File: config.mk
export PLATFORM = ihp-sg13g2
export DESIGN_NAME = ifetch_skid_buffer
export DESIGN_NICKNAME = d
export VERILOG_FILES = /design/src/rtl/ifetch_pkg.sv /design/src/rtl/ifetch_hold_reg.sv /design/src/rtl/ifetch_skid_buffer.sv
export SDC_FILE = /design/constraint.sdc
export NUM_CORES = 1
export LEC_CHECK = 0
export BUFFER_PORTS_ARGS = -buffer_cell sg13g2_buf_2
export CAP_MARGIN = 40
export CELL_PAD_IN_SITES_DETAIL_PLACEMENT = 1
export CELL_PAD_IN_SITES_GLOBAL_PLACEMENT = 1
export CORE_UTILIZATION = 38
export CTS_CLUSTER_DIAMETER = 200
export DETAILED_ROUTE_END_ITERATION = 8
export GPL_TIMING_DRIVEN = 0
export PLACE_DENSITY_LB_ADDON = 0.1
export SYNTH_ARGS = -nofsm -noshare
export SYNTH_HDL_FRONTEND = slang
export SYNTH_HIERARCHICAL = 1
export SYNTH_SLANG_ARGS = --single-unit
File: constraint.sdc
create_clock -name clk -period 1.3 [get_ports clk]
set_input_delay 0.065 -clock clk [delete_from_list [all_inputs] [get_ports clk]]
set_output_delay 0.065 -clock clk [all_outputs]
set_load 0.05 [all_outputs]
File: src/rtl/ifetch_pkg.sv
// Shared types and widths for the fetch-to-decode elastic buffer.
package ifetch_pkg;

  localparam int unsigned FETCH_W = 128;
  localparam int unsigned PC_W    = 32;

  typedef enum logic [1:0] {
    EMPTY,
    BUSY,
    FULL
  } skid_state_t;

  typedef struct packed {
    logic [FETCH_W-1:0] data;
    logic [PC_W-1:0]    pc;
  } fetch_bundle_t;

endpackage

File: src/rtl/ifetch_hold_reg.sv
// Bundle holding register: async reset, load enable, synchronous clear.
module ifetch_hold_reg
  import ifetch_pkg::*;
#(
  parameter int unsigned Width = FETCH_W + PC_W
) (
  input  logic             clk_i,
  input  logic             rst_ni,
  input  logic             clr_i,
  input  logic             load_i,
  input  logic [Width-1:0] d_i,
  output logic [Width-1:0] q_o
);

  logic [Width-1:0] hold_q;

  // Clear wins over load so a flush drops a bundle arriving in the same cycle.
  always_ff @(posedge clk_i or negedge rst_ni) begin
    if (!rst_ni) begin
      hold_q <= '0;
    end else if (clr_i) begin
      hold_q <= '0;
    end else if (load_i) begin
      hold_q <= d_i;
    end
  end

  assign q_o = hold_q;

endmodule

File: src/rtl/ifetch_skid_buffer.sv
// Two-entry elastic buffer between IFetch and decode; all handshake outputs
// come from registers so decode back-pressure never reaches IFetch combinationally.
module ifetch_skid_buffer #(
  parameter int unsigned WIDTH = ifetch_pkg::FETCH_W,
  parameter int unsigned PC_W  = 32
) (
  input  logic             clk,
  input  logic             rst,
  input  logic             flush,
  input  logic             in_valid,
  output logic             in_ready,
  input  logic [WIDTH-1:0] in_data,
  input  logic [PC_W-1:0]  in_pc,
  output logic             out_valid,
  input  logic             out_ready,
  output logic [WIDTH-1:0] out_data,
  output logic [PC_W-1:0]  out_pc,
  output logic [1:0]       occupancy
);

  import ifetch_pkg::*;

  localparam int unsigned BundleW = WIDTH + PC_W;

  skid_state_t        state_q, state_d;
  logic               rdy_q;
  logic               acc, take;
  logic               main_load, skid_load, use_skid;
  logic [BundleW-1:0] in_bundle, main_d, main_q, skid_q;

  assign acc       = in_valid & in_ready;
  assign take      = out_valid & out_ready;
  assign in_bundle = {in_data, in_pc};
  assign main_d    = use_skid ? skid_q : in_bundle;

  always_comb begin
    state_d   = state_q;
    main_load = 1'b0;
    skid_load = 1'b0;
    use_skid  = 1'b0;
    if (flush) begin
      state_d = EMPTY;
    end else begin
      unique case (state_q)
        EMPTY: begin
          if (acc) begin
            main_load = 1'b1;
            state_d   = BUSY;
          end
        end
        BUSY: begin
          if (acc && take) begin
            main_load = 1'b1;
          end else if (acc) begin
            skid_load = 1'b1;
            state_d   = FULL;
          end else if (take) begin
            state_d = EMPTY;
          end
        end
        FULL: begin
          if (take) begin
            main_load = 1'b1;
            use_skid  = 1'b1;
            state_d   = BUSY;
          end
        end
        default: state_d = EMPTY;
      endcase
    end
  end

  // rdy_q stays low through reset and rises on the first edge afterwards.
  always_ff @(posedge clk or negedge rst) begin
    if (!rst) begin
      state_q <= EMPTY;
      rdy_q   <= 1'b0;
    end else begin
      state_q <= state_d;
      rdy_q   <= (state_d != FULL);
    end
  end

  ifetch_hold_reg #(
    .Width(BundleW)
  ) u_main (
    .clk_i (clk),
    .rst_ni(rst),
    .clr_i (flush),
    .load_i(main_load),
    .d_i   (main_d),
    .q_o   (main_q)
  );

  ifetch_hold_reg #(
    .Width(BundleW)
  ) u_skid (
    .clk_i (clk),
    .rst_ni(rst),
    .clr_i (flush),
    .load_i(skid_load),
    .d_i   (in_bundle),
    .q_o   (skid_q)
  );

  assign out_valid           = (state_q != EMPTY);
  assign in_ready            = rdy_q;
  assign {out_data, out_pc}  = main_q;

  always_comb begin
    occupancy = 2'd0;
    unique case (state_q)
      EMPTY:   occupancy = 2'd0;
      BUSY:    occupancy = 2'd1;
      FULL:    occupancy = 2'd2;
      default: occupancy = 2'd0;
    endcase
  end

endmodule

* Yosys cells after proc, flatten, opt, wreduce, memory -nomap -nowiden
Index checks and enable logic that the tools add are counted.
** Cells by class
- Mux-type cells :: 23
- Reductions and logical operators :: 5
- Equal/unequal tests :: 3
- Bitwise operators :: 2
** Operator list (number)
- two-way mux 160 bit :: 5
- two-way mux 2 bit :: 6
- two-way mux 1 bit :: 9
- case mux 2 bit (3 select lines) :: 1
- nonzero test 2 bit :: 3
- case mux 2 bit (2 select lines) :: 1
- case mux 1 bit (3 select lines) :: 1
- bitwise AND 1 bit :: 2
- == test 2 x 1 -> 1 bit (second input constant) :: 1
- == test 2 bit (second input constant) :: 1
- logical NOT 2 bit :: 1
- != test 2 bit (second input constant) :: 1
- logical AND 1 bit :: 1
** Storage, ports and cells
- Logic and storage cells :: 37
- Register bits :: 323
- Bits of input ports :: 165
- Output and inout bits :: 164

* Longest topological paths before layout
- Depth in word-level cells :: 8
- Depth in mapped cells :: 8
- Mapped depth without buffers :: 5

* By module
Netlist, hierarchy kept.
** By module, submodules not included
- ifetch_hold_reg :: sequential area each 7838.2 µm², cells each 694, times used 2, area each 12982.0 µm²
- ifetch_skid_buffer :: sequential area each 147.0 µm², cells each 203, times used 1, area each 3920.9 µm²

* Worst setup path before layout
No wires, ideal clock.
- Path type :: register to register
- Start :: reg state_q[0]
- End :: reg u_skid.hold_q[17], in the netlist u_skid/q_o[17]
- Data arrival time :: 1300 ps
- Data required time :: 1174 ps
- Clock period less this slack :: 1426 ps
- Buffers on the path :: 3
- Cell stages (with the launch flop) :: 9
- Library setup time :: 126 ps
- Setup slack :: -126 ps
- Path through :: dfrbpq_1 nor2b_1 nand2b_1 nor2_1 buf_16 buf_16 buf_8 nand2b_1 a21oi_1
** On the way
- Word-level cells in the longest chain between the ends :: 7
- Elaborated cells between the ends (all ways) :: 8
- Those cells by class :: eq/ne: 1; mux: 3; bitwise: 1; reduce/logical: 3
** Ends and longest elaborated chain
- start, declared :: line ifetch_skid_buffer.sv:25 : skid_state_t state_q, state_d;
- start signal, assigned :: line ifetch_skid_buffer.sv:79 : state_q <= state_d;
- nonzero test 2 bit :: line ifetch_skid_buffer.sv:106 : assign out_valid = (state_q != EMPTY);
- bitwise AND 1 bit :: line ifetch_skid_buffer.sv:32 : assign take = out_valid & out_ready;
- logical AND 1 bit :: line ifetch_skid_buffer.sv:52 : if (acc && take) begin
- two-way mux 1 bit :: line ifetch_skid_buffer.sv:52
- two-way mux 1 bit (*) :: line ifetch_skid_buffer.sv:44 : unique case (state_q)
- two-way mux 1 bit (*) :: line ifetch_skid_buffer.sv:41 : if (flush) begin
- named net skid_load :: line ifetch_skid_buffer.sv:28 : logic main_load, skid_load, use_skid;
- nonzero test 2 bit (no line) (*)
- end signal, assigned :: line ifetch_hold_reg.sv:24 : hold_q <= d_i;
- end, declared :: line ifetch_hold_reg.sv:15 : logic [Width-1:0] hold_q;
The timed path passes the listed nets; every way through them passes the cells marked *.
A chain may end at the register's enable or synchronous reset.

* Worst setup path in the final report
- Start :: reg state_q[0]
- End :: reg u_main.hold_q[46], in the netlist u_main/q_o[46]
** On the way
- Elaborated cells between the ends (all ways) :: 16
- Those cells by class :: eq/ne: 2; mux: 9; bitwise: 1; reduce/logical: 4
** RTL lines (line)
- nonzero test 2 bit :: ifetch_skid_buffer.sv:106
- bitwise AND 1 bit :: ifetch_skid_buffer.sv:32
- logical AND 1 bit :: ifetch_skid_buffer.sv:52
- two-way mux 1 bit :: ifetch_skid_buffer.sv:52
- case mux 1 bit (3 select lines) (*) :: ifetch_skid_buffer.sv:44
- two-way mux 1 bit (*) :: ifetch_skid_buffer.sv:41
- named net main_load :: ifetch_skid_buffer.sv:28
- nonzero test 2 bit (no line) (*)
- end signal, assigned :: ifetch_hold_reg.sv:24
- end, declared :: ifetch_hold_reg.sv:15
The timed path passes the listed nets; every way through them passes the cells marked *. The select of a mux whose other input is x is not followed.

==> results.yml <==
sta:
  setup_ws_ns: -0.0628
  maxSlewHeadroom_pct: 87.1
  fmax_ghz: 0.734
  hold_viol: 0
  whs_ns: 0.0610
  finalSetupTns_ns: -3.74
  rsz0062_at_grt: "true"
  post-route-period-util_pct: 105
  setup_violations: 191
  worstMarginPinSlew_ns: 0.323
  skew_ns: 0.00596
  drv_fanout: 0
  fin_crit_ns: 1.36
  maxSlewViolCount: 0
power:
  pwr_density_cell_nw_per_um2: 600
  p_leak_nw: 2310
  irDropWorstVdd_mv: 9.96
clock_network:
  ctsRootBufferMaster: "buf_16"
  cts.clk_slew.worst_paths_ns: 0.03
  numClockSinks: 323
  cts_tree: "built"
  h-tree-depth: 3
  clkLatencyLatePin_ns: 0.28
  cts.path.max_buffers: 3
  numCtsBuffers: 50
cells_and_area:
  drive_above_1_share_pct: 37.7
  fillers: 4605
  regArea_sq_um: 15800
  final_core_util_pct: 57.7
  multi_input_area_sq_um: 12400
  nets: 2538
  antenna_cells: 0
  final_cells: 2379
  area_growth_syn_to_layout_pct: 49.0
critical_path:
  endpoint: "u_main/q_o[46]$_DFFE_PN0P_"
  crit_start: "state_q[0]$_DFF_PN0_"
  crit_fanout: 8
  crit_arrival_ns: 1.51
  worstReg2RegStart: "state_q[0]$_DFF_PN0_"
  ff2ff_path_depth: 11
  endpoint_kind: "flip-flop"
  startpoint_type: "flip-flop"
  worstPathRequired_ns: 1.44
  worstSetupPathType: "reg -> reg"
  r2r_end: "u_main/q_o[46]$_DFFE_PN0P_"
  ff2ff_setup_slack_ns: -0.06
run_status:
  status: "finished, violations left"
  failed_checks: "negative setup slack"
synthesis:
  seq_area_frac_synth_pct: 52.9
  syn_inst: 1591
  synth_area_per_cell_sq_um: 18.8
  yosysTopAreaCellShare_pct: 52.9
  ys_seq_elements: 323
  syn_area_sq_um: 29900
  yosys_warnings: 5
  yosysTopAreaCell: "dfrbpq_1"
  synth_nets: 1756
  synth_common_cells: "a21oi_1, dfrbpq_1, nand2_1"
  synth_flop_cell: "dfrbpq_1"
  synth_area_leaders: "dfrbpq_1, a21oi_1, nand2b_1"
  synth_cell_type_count: 21
floorplan:
  fp.dieW_um: 315
  core_area_sq_um: 77200
  n_tap_cell: 0
  rows: 73
  die_height_um: 315
  pin_count: 329
  die_area_sq_um: 99500
  start_util_pct: 38.7
place:
  hpwl_um: 57600
  io_buffers: 328
  gp_congestion: 0.534
  placed_cells: 2100
detailed_routing:
  metal4_length_um: 1400
  vias: 14074
  routed_wl_um: 80400
  ant_nets: 0
  initialDrtViolationCount: 569
  drt-vias-per-instance: 5.92
  routed-wl-metal3_um: 33900
  wl_metal2_um: 45200
  wire_per_inst_um: 33.8
  detail_route.first_pass.iterations: 4
  drc_errors: 0
global_route:
  track_usage_pct: 10.0
  grt_overflow: 0
  grt_start_max_net_pins: 9
  antenna_found_initial: 0
  grt_pass1_vias: 15564
  grt_pass1_wl_um: 115000
hold_path:
  hp-class: "in -> reg"
  hold_start: "out_ready"
run:
  max_cap_viol_count: 0
==> per-layer routing <==
metal   GRT usage, %  part of all wire (%)
Metal2          25.2                    56
Metal3          15.7                    42
Metal4         0.137                   1.7
Metal5             0                     0
==> state kept, by name, summed over array words and instances, names as in the netlist <==
| signal | flops |
|---|---|
| state_q | 2 |
| in_ready | 1 |
| u_skid/q_o | 160 |
| u_main/q_o | 160 |
==> through the flow <==
step	worst slack [ns]	cell area [sq um]	total power, mW
6_report	-0.0628	44500	26.7
5_1_grt	-0.151	44500	27.4
4_1_cts	-0.0518	40800	26.4
3_5_place_dp	-0.746	34200	16.3
3_3_place_gp	-3.34	32900	16.3
2_1_floorplan	0.0331	29900	15.4
==> power breakdown <==
group          internal, mW  total (mW)  switching (mW)
Clock                  6.48        9.72            3.24
Combinational          1.57        3.06            1.49
Sequential             13.8        14.0           0.109
==> worst min path at each step <==
| stage | end | cells past startpoint |
|---|---|---|
| 3_3_place_gp | u_skid/q_o[130]$_DFFE_PN0P_ | 3 |
| 2_1_floorplan | state_q[0]$_DFF_PN0_ | 1 |
| 6_report | state_q[1]$_DFF_PN0_ | 3 |
| 3_5_place_dp | u_skid/q_o[130]$_DFFE_PN0P_ | 3 |
| 4_1_cts | state_q[1]$_DFF_PN0_ | 3 |
| 5_1_grt | state_q[1]$_DFF_PN0_ | 3 |
==> worst max-delay path: stages, from the launching register on <==
cell and delay, ns:
dfrbpq_2 0.20, buf_1 0.09, nor2b_2 0.09, or3_1 0.15, a21oi_2 0.11, buf_16 0.11
buf_16 0.07, buf_16 0.10, buf_16 0.08, buf_16 0.07, nand2_2 0.06, a21oi_2 0.09
==> layout make-up <==
cell class,count,share of cell area [%]
Buffer,126,7.80
Clock buffer,58,5.91
Inverter,4,0.0489
Multi-Input combinational cell,1138,27.9
Sequential cell,323,35.5
Timing Repair Buffer,730,22.8
==> cell families after synthesis <==
kind of cell / after synthesis / share of synthesized area, %
DFF: 323 / 52.9
buffers and inverters: 130 / 9.52
AOI/OAI and AO/OA: 325 / 9.90
and+or+nand+nor: 653 / 17.9
muxes: 160 / 9.71
==> what timing repair did <==
action	in CTS	in global routing
gates resized for setup	193	424
pin swaps	8	122
endpoints found under the hold margin	161	0
setup endpoints to repair	318	294
setup buffers	26	36
hold buffers	162	0
==> layout by cell type (no fill, tap or decap) <==
cell type | netlist | layout
dfrbpq_2 | 0 | 3
buf_16 | 19 | 158
inv_1 | 4 | 4
a21o_1 | 1 | 1
a221oi_1 | 1 | 1
a21oi_1 | 323 | 193
nand3_1 | 1 | 1
or3_1 | 1 | 1
nor2b_2 | 0 | 2
nand2_2 | 0 | 135
mux2_1 | 160 | 160
nand2_1 | 322 | 187
buf_2 | 24 | 369
nor4_1 | 1 | 1
dlygate4sd3_1 | 0 | 162
nand2b_1 | 321 | 321
nor2b_1 | 3 | 1
buf_4 | 2 | 14
dfrbpq_1 | 323 | 320
nor3_2 | 1 | 1
nor2_2 | 0 | 1
a21oi_2 | 0 | 130
or2_1 | 1 | 1
nand2b_2 | 1 | 1
buf_8 | 69 | 84
buf_1 | 12 | 127
Note: power is estimated with default switching activity, not from simulation.
